The PDK used here is ASAP7 with modified .lib files: the timing, capacitance and power values were changed, while the .lef, .gds and wire RC files are unchanged. All results below are for the modified .lib, and differ from what the original PDK gives.

<file path="src/rtl/axil_regfile_slave.sv">
// axil_regfile_slave: AXI-lite register file slave with independent AW/W capture, SLVERR for addr>=NUM_REGS, and registered display read port (disp_addr->disp_data); ports clk, rst, aw_*, w_*, b_*, ar_*, r_*, disp_*; AXIL_WSTRB_EN adds w_strb nibble-lane write strobes
module axil_regfile_slave #(
  parameter int ADDR_W   = 3,
  parameter int DATA_W   = 4,
  parameter int NUM_REGS = 8
) (
  input  logic              clk,
  input  logic              rst,
  input  logic              aw_valid,
  output logic              aw_ready,
  input  logic [ADDR_W-1:0] aw_addr,
  input  logic              w_valid,
  output logic              w_ready,
  input  logic [DATA_W-1:0] w_data,
`ifdef AXIL_WSTRB_EN
  input  logic [DATA_W/4-1:0] w_strb,
`endif
  output logic              b_valid,
  input  logic              b_ready,
  output logic [1:0]        b_resp,
  input  logic              ar_valid,
  output logic              ar_ready,
  input  logic [ADDR_W-1:0] ar_addr,
  output logic              r_valid,
  input  logic              r_ready,
  output logic [DATA_W-1:0] r_data,
  output logic [1:0]        r_resp,
  input  logic [ADDR_W-1:0] disp_addr,
  output logic [DATA_W-1:0] disp_data
);
  localparam int DEPTH = 2 ** ADDR_W;
  typedef enum logic {WR_IDLE, WR_RESP} wr_e;
  typedef enum logic {RD_IDLE, RD_DATA} rd_e;
  wr_e wr_q;
  rd_e rd_q;
  logic [DATA_W-1:0] mem_q [DEPTH];
  logic              aw_held_q, w_held_q;
  logic [ADDR_W-1:0] awaddr_q;
  logic [DATA_W-1:0] wdata_q;
`ifdef AXIL_WSTRB_EN
  localparam int LANES = DATA_W / 4;
  logic [LANES-1:0]  wstrb_q;
`endif
  logic              aw_hs, w_hs, commit, wmap, rmap, dmap;
  logic [ADDR_W-1:0] wa;
  logic [DATA_W-1:0] wd, wmask;
  always_comb begin
    aw_hs  = aw_valid & aw_ready;
    w_hs   = w_valid & w_ready;
    wa     = aw_held_q ? awaddr_q : aw_addr;
    wd     = w_held_q ? wdata_q : w_data;
    commit = (wr_q == WR_IDLE) & (aw_held_q | aw_hs) & (w_held_q | w_hs);
    wmap   = 32'(wa) < NUM_REGS;
    rmap   = 32'(ar_addr) < NUM_REGS;
    dmap   = 32'(disp_addr) < NUM_REGS;
    wmask  = '1;
`ifdef AXIL_WSTRB_EN
    for (int i = 0; i < LANES; i++) wmask[i*4+:4] = {4{w_held_q ? wstrb_q[i] : w_strb[i]}};
`endif
  end
  always_ff @(posedge clk) begin
    if (rst) begin
      wr_q      <= WR_IDLE;
      aw_ready  <= 1'b1;
      w_ready   <= 1'b1;
      b_valid   <= 1'b0;
      b_resp    <= 2'b00;
      aw_held_q <= 1'b0;
      w_held_q  <= 1'b0;
      awaddr_q  <= '0;
      wdata_q   <= '0;
`ifdef AXIL_WSTRB_EN
      wstrb_q   <= '0;
`endif
      for (int i = 0; i < DEPTH; i++) mem_q[i] <= '0;
    end else if (wr_q == WR_RESP) begin
      if (b_ready) begin
        wr_q     <= WR_IDLE;
        b_valid  <= 1'b0;
        aw_ready <= 1'b1;
        w_ready  <= 1'b1;
      end
    end else if (commit) begin
      if (wmap) mem_q[wa] <= (mem_q[wa] & ~wmask) | (wd & wmask);
      b_resp    <= wmap ? 2'b00 : 2'b10;
      b_valid   <= 1'b1;
      wr_q      <= WR_RESP;
      aw_ready  <= 1'b0;
      w_ready   <= 1'b0;
      aw_held_q <= 1'b0;
      w_held_q  <= 1'b0;
    end else begin
      if (aw_hs) begin
        aw_held_q <= 1'b1;
        aw_ready  <= 1'b0;
        awaddr_q  <= aw_addr;
      end
      if (w_hs) begin
        w_held_q <= 1'b1;
        w_ready  <= 1'b0;
        wdata_q  <= w_data;
`ifdef AXIL_WSTRB_EN
        wstrb_q  <= w_strb;
`endif
      end
    end
  end
  always_ff @(posedge clk) begin
    if (rst) begin
      rd_q     <= RD_IDLE;
      ar_ready <= 1'b1;
      r_valid  <= 1'b0;
      r_data   <= '0;
      r_resp   <= 2'b00;
    end else if (rd_q == RD_IDLE) begin
      if (ar_valid) begin
        r_data   <= rmap ? mem_q[ar_addr] : '0;
        r_resp   <= rmap ? 2'b00 : 2'b10;
        r_valid  <= 1'b1;
        ar_ready <= 1'b0;
        rd_q     <= RD_DATA;
      end
    end else if (r_ready) begin
      r_valid  <= 1'b0;
      ar_ready <= 1'b1;
      rd_q     <= RD_IDLE;
    end
  end
  always_ff @(posedge clk) disp_data <= rst ? '0 : dmap ? mem_q[disp_addr] : '0;
endmodule

</file>
<file path="config.mk">
export PLATFORM = asap7
export DESIGN_NAME = axil_regfile_slave
export DESIGN_NICKNAME = d
export VERILOG_FILES = /design/src/rtl/axil_regfile_slave.sv
export SDC_FILE = /design/constraint.sdc
export NUM_CORES = 1
export LEC_CHECK = 0
export BUFFER_PORTS_ARGS = -buffer_cell BUFx4_ASAP7_75t_R
export CAP_MARGIN = 25
export CORE_ASPECT_RATIO = 0.5
export CORE_UTILIZATION = 40
export CORNER = TC
export CTS_BUF_LIST = BUFx4_ASAP7_75t_R
export CTS_CLUSTER_SIZE = 28
export DETAILED_ROUTE_END_ITERATION = 8
export GPL_TIMING_DRIVEN = 1
export SETUP_SLACK_MARGIN = 20.0
export SYNTH_ARGS = -nofsm -noshare
export SYNTH_HDL_FRONTEND = slang
export SYNTH_SLANG_ARGS = --single-unit
export TC_NLDM_LIB_FILES = /design/modified/asap7sc7p5t_AO_RVT_TT_nldm_211120.lib /design/modified/asap7sc7p5t_INVBUF_RVT_TT_nldm_220122.lib /design/modified/asap7sc7p5t_OA_RVT_TT_nldm_211120.lib /design/modified/asap7sc7p5t_SIMPLE_RVT_TT_nldm_211120.lib /design/modified/asap7sc7p5t_SEQ_RVT_TT_nldm_220123.lib
export TNS_END_PERCENT = 30
</file>
<file path="constraint.sdc">
# times in ps, capacitances in fF
create_clock -name clk -period 430 [get_ports clk]
set_input_delay 0 -clock clk [delete_from_list [all_inputs] [get_ports clk]]
set_output_delay 0 -clock clk [all_outputs]
set_load 1 [all_outputs]
</file>
<file path="asap7_excerpts/config.mk">
# Some lines of asap7/config.mk
# The design's config.mk overrides what is set with ?=.
export DONT_USE_CELLS          = *x1p*_ASAP7* *xp*_ASAP7*
export DONT_USE_CELLS          += SDF* ICG*
export PLACE_DENSITY ?= 0.60
export MIN_ROUTING_LAYER       ?= M2
export MIN_CLK_ROUTING_LAYER   ?= M4
export MAX_ROUTING_LAYER       ?= M7
</file>
<file path="asap7_excerpts/tech.lef">
# Some lines of asap7/lef/asap7_tech_1x_201209.lef
LAYER M2
  TYPE ROUTING ;
  DIRECTION HORIZONTAL ;
  WIDTH 0.018 ;
  PITCH 0.045 0.036 ;
END M2
LAYER M3
  TYPE ROUTING ;
  DIRECTION VERTICAL ;
  PITCH 0.036 ;
  WIDTH 0.018 ;
END M3
LAYER M4
  TYPE ROUTING ;
  DIRECTION HORIZONTAL ;
  PITCH 0.048 ;
  WIDTH 0.024 ;
END M4
LAYER M5
  TYPE ROUTING ;
  DIRECTION VERTICAL ;
  PITCH 0.048 ;
  WIDTH 0.024 ;
END M5
LAYER M6
  TYPE ROUTING ;
  DIRECTION HORIZONTAL ;
  PITCH 0.064 ;
  WIDTH 0.032 ;
END M6
LAYER M7
  TYPE ROUTING ;
  DIRECTION VERTICAL ;
  PITCH 0.064 ;
  WIDTH 0.032 ;
  TYPE ROUTING ;
  DIRECTION VERTICAL ;
END M7
# Some lines of asap7/lef/asap7sc7p5t_28_R_1x_220121a.lef
SITE asap7sc7p5t
  CLASS CORE ;
  SIZE 0.054 BY 0.270 ;
END asap7sc7p5t
</file>
<file path="asap7_excerpts/setRC.tcl">
# Some lines of asap7/setRC.tcl
# kohm/um and fF/um, for estimates until the routed wires are extracted.
set_layer_rc -layer M2 -resistance 4.62311E-02 -capacitance 1.84542E-01
set_layer_rc -layer M3 -resistance 3.63251E-02 -capacitance 1.53955E-01
set_layer_rc -layer M4 -resistance 2.03083E-02 -capacitance 1.89434E-01
set_layer_rc -layer M5 -resistance 1.93005E-02 -capacitance 1.71593E-01
set_layer_rc -layer M6 -resistance 1.18619E-02 -capacitance 1.76146E-01
set_layer_rc -layer M7 -resistance 1.25311E-02 -capacitance 1.47030E-01
set_wire_rc -signal -resistance 3.23151E-02 -capacitance 1.73323E-01
set_wire_rc -clock -resistance 5.13971E-02 -capacitance 1.44549E-01
</file>
<file path="asap7_excerpts/modified/cells.lib">
/* modified .lib: these are not the original PDK's values */
/* An excerpt, not the whole library; the values are the modified ones that the flow read. It holds,
   for a selection of cell families, the type with the most total area after synthesis of run 1. It
   also covers part of the worst setup path after synthesis of run 1. Delay tables are given for
   some arcs of that path, cut to the rows and columns near its slews and loads. Further tables are
   examples, with their first few index points only. Units and nominal conditions, the same in each
   file, are given once. Other cells, attributes and tables are omitted. */
/* /design/modified/asap7sc7p5t_AO_RVT_TT_nldm_211120.lib (modified) */
library (asap7sc7p5t_AO_RVT_TT_nldm_211120) {
  delay_model : table_lookup;
  capacitive_load_unit (1,ff);
  leakage_power_unit : "1pW";
  time_unit : "1ps";
  voltage_unit : "1V";
  nom_voltage : 0.7;
  lu_table_template (delay_template_7x7_x1) {
    variable_1 : input_net_transition;
    variable_2 : total_output_net_capacitance;
  }
  cell (AO21x2_ASAP7_75t_R) {
    area : 0.10206;
    leakage_power () {
      value : 76.135;
    }
    pin (Y) {
      direction : output;
      function : "(A1 * A2) + (B)";
      max_capacitance : 92.16;
    }
    pin (A1) {
      direction : input;
      capacitance : 0.595283;
    }
    pin (A2) {
      direction : input;
      capacitance : 0.611826;
    }
    pin (B) {
      direction : input;
      capacitance : 0.612517;
    }
  }
  cell (AOI21x1_ASAP7_75t_R) {
    area : 0.11664;
    pin (Y) {
      direction : output;
      function : "(!A1 * !B) + (!A2 * !B)";
      max_capacitance : 23.04;
      timing () {
        related_pin : "A2";
        timing_sense : negative_unate;
        timing_type : combinational;
        cell_rise (delay_template_7x7_x1) {
          index_1 ("20, 40, 80");
          index_2 ("1.44, 2.88");
          values ( \
            "20.7753, 27.6088", \
            "25.8409, 33.6849", \
            "33.0527, 42.8901" \
          );
        }
      }
    }
    pin (A1) {
      direction : input;
      capacitance : 1.1904;
    }
    pin (A2) {
      direction : input;
      capacitance : 1.03072;
    }
    pin (B) {
      direction : input;
      capacitance : 1.21378;
    }
  }
}
/* /design/modified/asap7sc7p5t_INVBUF_RVT_TT_nldm_220122.lib (modified) */
library (asap7sc7p5t_INVBUF_RVT_TT_nldm_211120) {
  lu_table_template (delay_template_7x7_x1) {
    variable_1 : input_net_transition;
    variable_2 : total_output_net_capacitance;
  }
  cell (BUFx2_ASAP7_75t_R) {
    area : 0.0729;
    leakage_power () {
      value : 80.4913;
    }
    pin (Y) {
      direction : output;
      function : "A";
      max_capacitance : 92.16;
    }
    pin (A) {
      direction : input;
      capacitance : 0.523593;
    }
  }
  cell (BUFx6f_ASAP7_75t_R) {
    area : 0.1458;
    pin (Y) {
      direction : output;
      function : "A";
      max_capacitance : 184.32;
      timing () {
        related_pin : "A";
        timing_sense : positive_unate;
        timing_type : combinational;
        cell_rise (delay_template_7x7_x1) {
          index_1 ("20, 40, 80");
          index_2 ("5.76, 11.52, 23.04");
          values ( \
            "38.0674, 45.3617, 59.0177", \
            "46.768, 54.1425, 67.8667", \
            "58.6591, 66.1619, 79.9038" \
          );
        }
      }
    }
    pin (A) {
      direction : input;
      capacitance : 1.17881;
    }
  }
  cell (INVx1_ASAP7_75t_R) {
    area : 0.04374;
    leakage_power () {
      value : 37.3459;
    }
    pin (Y) {
      direction : output;
      function : "!A";
      max_capacitance : 46.08;
    }
    pin (A) {
      direction : input;
      capacitance : 0.613729;
    }
  }
  cell (INVx5_ASAP7_75t_R) {
    area : 0.10206;
    pin (Y) {
      direction : output;
      function : "!A";
      max_capacitance : 184.32;
      timing () {
        related_pin : "A";
        timing_sense : negative_unate;
        timing_type : combinational;
        cell_fall (delay_template_7x7_x1) {
          index_1 ("10, 20, 40");
          index_2 ("2.88, 5.76");
          values ( \
            "12.5899, 16.4664", \
            "16.3783, 21.6667", \
            "21.3435, 28.7454" \
          );
        }
      }
    }
    pin (A) {
      direction : input;
      capacitance : 2.87842;
    }
  }
}
/* /design/modified/asap7sc7p5t_OA_RVT_TT_nldm_211120.lib (modified) */
library (asap7sc7p5t_OA_RVT_TT_nldm_211120) {
  lu_table_template (delay_template_7x7_x1) {
    variable_1 : input_net_transition;
    variable_2 : total_output_net_capacitance;
  }
  power_lut_template (power_template_7x7_x1) {
    variable_1 : input_transition_time;
    variable_2 : total_output_net_capacitance;
  }
  cell (OA211x2_ASAP7_75t_R) {
    area : 0.11664;
    leakage_power () {
      value : 123.588;
    }
    pin (Y) {
      direction : output;
      function : "(A1 * B * C) + (A2 * B * C)";
      max_capacitance : 92.16;
      timing () {
        related_pin : "A1";
        timing_sense : positive_unate;
        timing_type : combinational;
        cell_rise (delay_template_7x7_x1) {
          index_1 ("5, 10, 20");
          index_2 ("1.44, 2.88, 5.76");
          values ( \
            "37.7713, 43.7825, 53.8186", \
            "39.7944, 45.813, 55.8373", \
            "44.2382, 50.2351, 60.2298" \
          );
        }
      }
      internal_power () {
        related_pin : "C";
        when : "(!A1 * A2 * B)";
        rise_power (power_template_7x7_x1) {
          index_1 ("5, 10");
          index_2 ("1.44, 2.88, 5.76");
          values ( \
            "0.109471, 0.113066, 0.117661", \
            "0.108324, 0.112001, 0.116911" \
          );
        }
      }
    }
    pin (A1) {
      direction : input;
      capacitance : 0.346545;
    }
    pin (A2) {
      direction : input;
      capacitance : 0.367005;
    }
    pin (B) {
      direction : input;
      capacitance : 0.279607;
    }
    pin (C) {
      direction : input;
      capacitance : 0.287162;
    }
  }
}
/* /design/modified/asap7sc7p5t_SIMPLE_RVT_TT_nldm_211120.lib (modified) */
library (asap7sc7p5t_SIMPLE_RVT_TT_nldm_211120) {
  lu_table_template (delay_template_7x7_x1) {
    variable_1 : input_net_transition;
    variable_2 : total_output_net_capacitance;
  }
  power_lut_template (power_template_7x7_x1) {
    variable_1 : input_transition_time;
    variable_2 : total_output_net_capacitance;
  }
  cell (AND3x1_ASAP7_75t_R) {
    area : 0.08748;
    leakage_power () {
      value : 41.3116;
    }
    pin (Y) {
      direction : output;
      function : "(A * B * C)";
      max_capacitance : 46.08;
      timing () {
        related_pin : "A";
        timing_sense : positive_unate;
        timing_type : combinational;
        cell_rise (delay_template_7x7_x1) {
          index_1 ("10, 20, 40");
          index_2 ("0.72, 1.44");
          values ( \
            "38.0464, 44.3271", \
            "42.7468, 48.8469", \
            "50.7383, 57.0217" \
          );
        }
      }
    }
    pin (A) {
      direction : input;
      capacitance : 0.636935;
    }
    pin (B) {
      direction : input;
      capacitance : 0.597256;
    }
    pin (C) {
      direction : input;
      capacitance : 0.596473;
    }
  }
  cell (NAND2x1_ASAP7_75t_R) {
    area : 0.08748;
    leakage_power () {
      value : 43.793;
    }
    pin (Y) {
      direction : output;
      function : "(!A) + (!B)";
      max_capacitance : 46.08;
      timing () {
        related_pin : "A";
        timing_sense : negative_unate;
        timing_type : combinational;
        cell_rise (delay_template_7x7_x1) {
          index_1 ("5, 10");
          index_2 ("0.72, 1.44, 2.88");
          values ( \
            "13.594, 17.4771, 25.0509", \
            "15.8412, 19.8517, 27.4002" \
          );
        }
      }
      internal_power () {
        related_pin : "B";
        rise_power (power_template_7x7_x1) {
          index_1 ("5, 10");
          index_2 ("0.72, 1.44");
          values ( \
            "0.112459, 0.116933", \
            "0.108035, 0.11154" \
          );
        }
      }
    }
    pin (A) {
      direction : input;
      capacitance : 0.70303;
    }
    pin (B) {
      direction : input;
      capacitance : 0.703135;
    }
  }
  cell (NOR2x1_ASAP7_75t_R) {
    area : 0.08748;
    leakage_power () {
      value : 43.4933;
    }
    pin (Y) {
      direction : output;
      function : "(!A * !B)";
      max_capacitance : 46.08;
      timing () {
        related_pin : "A";
        timing_sense : negative_unate;
        timing_type : combinational;
        cell_rise (delay_template_7x7_x1) {
          index_1 ("5, 10, 20");
          index_2 ("0.72, 1.44");
          values ( \
            "17.6627, 23.0021", \
            "20.5242, 25.9057", \
            "25.0674, 31.0557" \
          );
        }
      }
    }
    pin (A) {
      direction : input;
      capacitance : 0.941278;
    }
    pin (B) {
      direction : input;
      capacitance : 0.956149;
    }
  }
  cell (OR3x1_ASAP7_75t_R) {
    area : 0.08748;
    leakage_power () {
      value : 74.0899;
    }
    pin (Y) {
      direction : output;
      function : "(A) + (B) + (C)";
      max_capacitance : 46.08;
    }
    pin (A) {
      direction : input;
      capacitance : 0.437717;
    }
    pin (B) {
      direction : input;
      capacitance : 0.409266;
    }
    pin (C) {
      direction : input;
      capacitance : 0.409478;
    }
  }
  cell (OR4x1_ASAP7_75t_R) {
    area : 0.10206;
    pin (Y) {
      direction : output;
      function : "(A) + (B) + (C) + (D)";
      max_capacitance : 46.08;
      timing () {
        related_pin : "B";
        timing_sense : positive_unate;
        timing_type : combinational;
        cell_fall (delay_template_7x7_x1) {
          index_1 ("10, 20, 40");
          index_2 ("0.72, 1.44");
          values ( \
            "51.6186, 57.5736", \
            "54.803, 60.7421", \
            "61.5783, 67.4974" \
          );
        }
      }
    }
    pin (A) {
      direction : input;
      capacitance : 0.441169;
    }
    pin (B) {
      direction : input;
      capacitance : 0.408373;
    }
    pin (C) {
      direction : input;
      capacitance : 0.405355;
    }
    pin (D) {
      direction : input;
      capacitance : 0.419752;
    }
  }
  cell (TIELOx1_ASAP7_75t_R) {
    area : 0.04374;
    leakage_power () {
      value : 0.72846;
    }
    pin (L) {
      direction : output;
      function : "0";
    }
  }
}
/* /design/modified/asap7sc7p5t_SEQ_RVT_TT_nldm_220123.lib (modified) */
library (asap7sc7p5t_SEQ_RVT_TT_nldm_220123) {
  lu_table_template (delay_template_7x7) {
    variable_1 : input_net_transition;
    variable_2 : total_output_net_capacitance;
  }
  power_lut_template (passive_power_template_7x1) {
    variable_1 : input_transition_time;
  }
  cell (DFFHQNx1_ASAP7_75t_R) {
    area : 0.2916;
    leakage_power () {
      value : 192.979;
    }
    pin (QN) {
      direction : output;
      function : "IQN";
      max_capacitance : 46.08;
      timing () {
        related_pin : "CLK";
        timing_sense : non_unate;
        timing_type : rising_edge;
        cell_rise (delay_template_7x7) {
          index_1 ("5, 10");
          index_2 ("0.72, 1.44, 2.88");
          values ( \
            "71.2661, 78.6729, 90.7362", \
            "73.8892, 81.3043, 93.3703" \
          );
        }
      }
    }
    pin (CLK) {
      direction : input;
      capacitance : 0.450999;
      internal_power () {
        when : "(!D * !QN)";
        fall_power (passive_power_template_7x1) {
          index_1 ("5, 10, 20");
          values ( \
            "0.31561, 0.313723, 0.310478" \
          );
        }
      }
    }
    pin (D) {
      direction : input;
      capacitance : 0.530881;
    }
    ff (IQN,IQNN) {
      clocked_on : "CLK";
      next_state : "!D";
    }
  }
}
</file>
The following results are with the modified .lib, not the original.
Word-level counts from Yosys, hierarchy flattened
Memories as Yosys holds them, arrays and structs flattened. A register that Yosys moved wholly into a read port is not among the register bits.
Index checks and enable logic that the tools add are counted.

word-level totals
  memories = 1
  bits in read-only memories = 0
  latch bits = 0
  register bits = 16
  RAM bits = 32
  bits of input ports = 20
  word-level logic and storage cells = 75

memory list
  memory  depth  bits a word  read ports  clocked after memory_dff  wr ports  line  source
  mem_q   8      4            2           2                         8         36    logic [DATA_W-1:0] mem_q [DEPTH];

cells by class
  equality and inequality tests = 2
  $lt $le $gt $ge = 0
  multipliers = 0
  bitwise logic cells = 9
  reductions and logical operators = 16
  div/mod/pow operators = 0
  shifts and indexed selects = 0
  add/subtract/negate cells = 0
  mux-type cells = 36

operators with widths
  kind                                          count
  2-to-1 mux 1 bit                              32
  AND reduction 2 bit                           7
  2-to-1 mux 4 bit                              2
  nonzero test 2 bit                            4
  2-to-1 mux 3 bit                              2
  AND reduction 3 bit                           2
  nonzero test 3 bit                            2
  bitwise AND 1 bit                             4
  inequality test 2 bit, second input constant  2
  OR reduction 4 bit                            1
  inverter 1 bit                                3
  OR 1 bit                                      2

Logic depth before layout (Yosys ltp)
Gate-level depths: netlist of run 1.

  depth in word-level cells = 10
  mapped depth = 7
  depth with buffers taken out = 5

Worst setup path after synthesis of run 1
Ideal clock, no wire load.

  kind = reg2reg
  start = register aw_held_q
  end = memory mem_q[1][0]
  path slack = 63.3 ps
  cell stages (with the launch flop) = 8
  arrival = 336.1 ps
  clock period less this slack = 366.7 ps
  buffers on the path = 2
  path through = DFFHQNx1 BUFx6f INVx5 OR4x1 AOI21x1 BUFx6f AND3x1 AO21x2

RTL lines
  what                    line  source
  start, declared         37    logic aw_held_q, w_held_q;
  start signal, assigned  68    aw_held_q <= 1'b0;
  start signal, assigned  90    aw_held_q <= 1'b0;
  start signal, assigned  94    aw_held_q <= 1'b1;
  end, declared           36

Use of the excerpt's cells after synthesis of run 1
cells by type
  library cell                   count  total area (µm²)
  DFFHQNx1                       56     16.330
  NAND2x1                        55     4.811
  OA211x2                        41     4.782
  AND3x1                         43     3.762
  NOR2x1                         38     3.324
  AO21x2                         32     3.266
  BUFx2                          27     1.968
  INVx1                          38     1.662
  BUFx6f                         7      1.021
  OR3x1                          11     0.962
  OR4x1                          5      0.510
  AOI21x1                        1      0.117
  INVx5                          1      0.102
  TIELOx1                        1      0.044
  types not in the excerpt (13)  46     4.622
  all cells                      402    47.283

Cell delays on the worst setup path before layout of run 1
Ideal clock, no wire load.

launch
  kind = reg2reg
  launch clock arrival = 0.0 ps

arcs
  library cell  arc        edges         input slew (ps)  fanout  load (fF)  cell delay (ps)
  DFFHQNx1      CLK to QN  rise to rise  0.0              1       1.18       73.3
  BUFx6f        A to Y     rise to rise  33.9             10      9.37       48.7
  INVx5         A to Y     rise to fall  31.9             4       2.28       18.0
  OR4x1         B to Y     fall to fall  18.9             1       1.03       57.0
  AOI21x1       A2 to Y    fall to rise  24.3             2       2.36       26.3
  BUFx6f        A to Y     rise to rise  35.9             10      6.63       46.1
  AND3x1        A to Y     rise to rise  25.4             1       0.60       43.9
  AO21x2        B to Y     rise to rise  20.4             1       0.53       22.7

end of the path
  arrival = 336.1 ps
  data required time = 399.4 ps
  path slack = 63.3 ps

The following results are with the modified .lib, not the original.
==> results of run 1 <==
area by class of cell:
class,count,share of cell area [%]
Tie cell,4,0.333
Clock buffer,6,1.17
Clock inverter,2,0.278
Sequential cell,56,31.1
Multi-Input combinational cell,264,48.7
Tap cell,56,3.11
Inverter,43,3.81
Timing Repair Buffer,68,11.4
sequential cells by signal (all words and copies together) (netlist names), 3 cells and up:
name       count
disp_data      4
wdata_q        4
awaddr_q       3
mem_q         32
r_data         4
per-stage QoR:
step                instance area [µm²]  power, mW  hold slack (ps)  setup TNS [ps]
finish                             52.5      0.233             7.37               0
global route                       52.5      0.244             3.27               0
CTS                                52.5      0.234             5.36               0
detailed placement                 49.1      0.166             56.3            -436
global placement                   49.1      0.165             56.5            -247
floorplan                          47.4      0.157             12.8               0
final timing paths:
check	endpoint	slack (ps)	depth (start not counted)
setup / recovery	mem_q[1][0]	23	5
hold / removal	disp_data[0]	7	4
setup reg to reg	mem_q[1][0]	23	5
hold reg to reg	b_valid	80	1
per-layer routing:
metal,up-vias,GRT usage [%],part of all wire [%]
M1,1419,-,-
M2,1851,17.6,44
M3,194,13.5,44
M4,23,2.32,9.5
M5,0,1.89,2.5
M6,0,0,0
M7,-,0,0
power by group:
| group | total [mW] | switching [mW] | leakage [nW] | internal [mW] |
|---|---|---|---|---|
| combinational | 0.0669 | 0.0412 | 20.2 | 0.0257 |
| sequential | 0.100 | 0.00849 | 10.5 | 0.0920 |
| clock | 0.0658 | 0.0489 | 0.535 | 0.0169 |
| total | 0.233 | 0.0987 | 31.2 | 0.134 |
layout by cell type (no fill, tap or decap), types with 5 or more instances in the layout:
cell	n
OR4x1	5
NAND2x1	55
BUFx2	32
DFFHQNx1	55
INVx1	38
AO21x2	32
OA211x2	41
AND3x1	41
OA21x2	14
BUFx4	38
OR3x1	11
NOR2x1	38
INVx2	5
what timing repair did:
action / CTS / global route
hold buffers: 32 / 0
resized for setup: 2 / 1
cloned: 1 / 0
setup endpoints to repair: 32 / 16
pin swaps: 1 / 1
hold endpoints to repair: 24 / 0
setup buffers: 1 / 0
worst max-delay path, cell delays in order, from the launching register on:
cell and delay, ps:
DFFHQNx2 136, INVx5 28, OR4x1 75, AOI21x1 59, AND3x1 66, AO21x2 25
logic make-up after synthesis:
family                 after synthesis
other                                1
flip-flops                          56
buffers and inverters               82
AO/OA/AOI/OAI                      102
AND/OR/NAND/NOR                    161
==> flow_metrics.env, run 1 <==
export IMPL_cp_startpoint="aw_held_q"
export IMPL_insertion_delay_ps=108
export IMPL_h_tree_depth=2
export IMPL_placed_cells=457
export IMPL_grt_usage_pct=7.27
export IMPL_grt_max_degree=36
export IMPL_ys_warn_count=1
export IMPL_synth_compound_area_share_pct=23.7
export IMPL_totalWireLength_um=969
export IMPL_cts_buffer_depth=2
export IMPL_seqCellArea_um2=16.3
export IMPL_hold_violations=0
export IMPL_finalSetupViolCount=0
export IMPL_die_w_um=17.4
export IMPL_utilization_pct=45.3
export IMPL_avgViaCountPerCell=6.99
export IMPL_end_kind="register"
export IMPL_power_leakage_nw=31.2
export IMPL_post_synth_num_cell_types=27
export IMPL_synth_xor_area_share_pct=0
export IMPL_wl_m3_um=424
export IMPL_port_buffer_count=32
export IMPL_wl_m2_um=427
export IMPL_syn_to_final_growth_pct=11.0
export IMPL_via_count=3487
export IMPL_slew_violations=0
export IMPL_worstReg2RegStart="aw_held_q"
export IMPL_synth_simple_area_share_pct=30.1
export IMPL_core_um2=116
export IMPL_grt_pass1_vias=3282
export IMPL_diodes=0
export IMPL_rows=28
export IMPL_outcome="complete, no violations"
export IMPL_fp_dieArea_um2=168
export IMPL_cp_required_ps=523
export IMPL_synthTopCellsByCount="56 x DFFHQNx1, 55 x NAND2x1, 43 x AND3x1"
export IMPL_hp_class="in2reg"
export IMPL_yosysSeqAreaShare_pct=34.5
export IMPL_place_congestion=0.645
export IMPL_finalNonFillerCells=499
export IMPL_clk_pin_slew_ps=51
export IMPL_path_class="reg2reg"
export IMPL_grt_pass1_wl_mm=1.55
export IMPL_multi_input_area_um2=25.6
export IMPL_gr_total_overflow=0
export IMPL_wl_per_cell_um=1.94
export IMPL_synth_adder_area_share_pct=0
export IMPL_min_period_ps=407
export IMPL_tritoncts="done"
export IMPL_drive_gt1_share_pct=40.4
export IMPL_tightestPinTransition_ps=121
export IMPL_finalCritPeriodShare_pct=94.7
export IMPL_rsz0062_at_grt="true"
export IMPL_die_height_um=9.69
export IMPL_yosysMostFrequentCell="DFFHQNx1"
export IMPL_initial_core_util_pct=40.8
export IMPL_worst_path_max_fanout=10
export IMPL_synth_comb_area_leader="simple AND/OR/NAND/NOR gates"
export IMPL_syn_cell_area_um2=47.3
export IMPL_drc_errors=0
export IMPL_synth_seq_cells=56
export IMPL_relSlewSlack_pct=62.2
export IMPL_cp_start_kind="register"
export IMPL_cts_made_buffers=5
export IMPL_syn_area_per_cell_um2=0.118
export IMPL_finalWorstSetupSlack_ps=22.8
export IMPL_synth_cells=402
export IMPL_synth_ff_type="DFFHQNx1"
export IMPL_yosysTopAreaCell="DFFHQNx1"
export IMPL_yosys_top_cells_area="DFFHQNx1 35%, NAND2x1 10%, OA211x2 10%"
export IMPL_n_fill_cell=574
export IMPL_fin_worst_skew_ps=6.54
export IMPL_synth_top_cell_area_share_pct=34.5
export IMPL_ant_nets=0
export IMPL_cts_root_buf="BUFx4"
export IMPL_drt_pass1_iterations=4
export IMPL_hold_path_startpoint="disp_addr[2]"
export IMPL_boundaryPins=37
export IMPL_cellPowerDensity_nw_per_um2=4440
export IMPL_dp_slack_ps=-32.2
export IMPL_async_reset_ff_share_pct=0
export IMPL_clock_sinks=56
export IMPL_fin_nets=462
export IMPL_fmax_mhz=2460
export IMPL_dp_hpwl_um=693
export IMPL_irDropWorstVdd_uv=1300
export IMPL_drt_iter0_markers=142
export IMPL_drv_cap=0
export IMPL_worstPathArrival_ps=501
export IMPL_wl_m4_um=92
Note: power is estimated with default switching activity, not from simulation.
==> run 2, diff against run 1 <==
ABC_CLOCK_PERIOD_IN_PS = 430   (was not set)
MAX_ROUTING_LAYER = M5   (was not set)
The following results are with the modified .lib, not the original.
==> flow_metrics.env, run 2 (same netlist as run 1, synthesis figures left out) <==
export IMPL_insertion_delay_ps=108
export IMPL_via_count=3512
export IMPL_syn_to_final_growth_pct=10.9
export IMPL_p_sw_share_pct=42.1
export IMPL_placed_cells=457
export IMPL_min_period_ps=409
export IMPL_tightestPinTransition_ps=121
export IMPL_power_share_clock_pct=27.2
export IMPL_utilization_pct=45.2
export IMPL_drt_pass1_iterations=4
export IMPL_die_height_um=9.69
export IMPL_net_switching_power_uw=97.3
export IMPL_path_class="reg2reg"
export IMPL_dp_hpwl_um=709
export IMPL_drive_gt1_share_pct=40.1
export IMPL_final_cell_mix="55 x NAND2x1, 55 x DFFHQNx1, 41 x AND3x1, 41 x OA211x2"
export IMPL_tritoncts="done"
export IMPL_rows=28
export IMPL_grt_max_degree=36
export IMPL_clk_pin_slew_ps=50
export IMPL_wl_per_cell_um=2.02
export IMPL_cts_made_buffers=5
export IMPL_h_tree_depth=2
export IMPL_finalSetupViolCount=0
export IMPL_gr_total_overflow=0
export IMPL_grt_pass1_vias=3326
export IMPL_top_register="mem_q"
export IMPL_cts_root_buf="BUFx4"
export IMPL_power_leakage_nw=31.2
export IMPL_relSlewSlack_pct=62.0
export IMPL_totalWireLength_mm=1.00
export IMPL_drc_errors=0
export IMPL_slew_violations=0
export IMPL_finalCritPeriodShare_pct=95.2
export IMPL_worstPathArrival_ps=502
export IMPL_drt_iter0_markers=102
export IMPL_end_kind="register"
export IMPL_grt_pass1_wl_mm=1.58
export IMPL_largest_reg_flops=32
export IMPL_cp_start_kind="register"
export IMPL_die_w_um=17.4
export IMPL_p_int_uw=134
export IMPL_core_um2=116
export IMPL_power_frac_seq_pct=43.4
export IMPL_diodes=0
export IMPL_boundaryPins=37
export IMPL_initial_core_util_pct=40.8
export IMPL_finalPower_uw=231
export IMPL_rsz0062_at_grt="true"
export IMPL_avgViaCountPerCell=7.07
export IMPL_grt_usage_pct=9.63
export IMPL_clock_sinks=56
export IMPL_hold_violations=0
export IMPL_port_buffer_count=32
export IMPL_worst_path_max_fanout=10
export IMPL_hp_class="in2reg"
export IMPL_ant_nets=0
export IMPL_cts_buffer_depth=2
export IMPL_cp_required_ps=523
export IMPL_drv_cap=0
export IMPL_cellPowerDensity_nw_per_um2=4410
export IMPL_fin_worst_skew_ps=6.45
export IMPL_fmax_mhz=2440
export IMPL_outcome="complete, no violations"
export IMPL_finalNonFillerCells=497
export IMPL_irDropWorstVdd_uv=1130
export IMPL_combinationalPowerShare_pct=29.4
export IMPL_fp_dieArea_um2=168
export IMPL_fin_nets=461
export IMPL_place_congestion=0.746
run 2: cell types whose count changed in the layout (fill, tap and decap cells not counted), sizes merged:
cell  delta
BUF      -2
INV      -1
OA21     +1
run 2: area by class of cell:
class | count | area [µm²]
fillers | 606 | 63.5
flip-flops and latches | 56 | 16.3
repair buffers | 66 | 5.92
tie cells | 4 | 0.175
clock inverters | 1 | 0.0583
well taps | 56 | 1.63
clock buffers | 6 | 0.612
multi-input cells | 265 | 25.7
inverters | 43 | 2.00
run 2: path summary, 6_finish.rpt:
path,start,to,slack (ps),depth (start not counted)
worst max register to register,aw_held_q,mem_q[1][0],21,5
worst min-delay path,ar_valid,r_valid,3,4
worst max-delay path,aw_held_q,mem_q[1][0],21,5
worst min register to register,b_valid,b_valid,80,1
run 2: what timing repair did:
action	in CTS	in global routing
hold buffers	30	0
endpoints found under the hold margin	24	0
gates cloned	2	0
setup buffers	1	0
pin swaps	2	1
setup endpoints to repair	32	18
gates resized for setup	2	1
run 2: per-layer routing:
metal / wire length, µm / share of wire (%) / track usage [%] / up-vias
M3: 449 / 45 / 14.1 / 191
M6: 0 / 0 / - / 0
M1: - / - / - / 1418
M5: 18 / 1.8 / 1.48 / 0
M4: 83 / 8.3 / 2.04 / 20
M2: 453 / 45 / 18.3 / 1883
M7: 0 / 0 / - / -
run 2: per-stage QoR:
stage	setup TNS [ps]	hold WS (ps)	cell area, µm²	setup WS [ps]
2_1_floorplan	0	12.8	47.4	63.3
3_3_place_gp	-248	56.5	49.1	-19.1
3_5_place_dp	-413	56.4	49.1	-29.9
4_1_cts	0	1.29	52.4	20.3
5_1_grt	0	0.225	52.4	12.3
6_report	0	2.84	52.4	20.7
run 2: critical path, cell delays in order, from the launching register on:
cell and delay [ps]:
DFFHQNx2 136, INVx5 27, OR4x1 75, AOI21x1 62
AND3x1 66, AO21x2 24
run 2: power by group through the flow:
stage | Clock, mW | Combinational, mW | Sequential [mW]
floorplan | 0 | 0.0552 | 0.102
global placement | 0 | 0.0611 | 0.104
detailed placement | 0 | 0.0620 | 0.104
CTS | 0.0631 | 0.0678 | 0.100
global route | 0.0678 | 0.0722 | 0.101
finish | 0.0629 | 0.0679 | 0.100
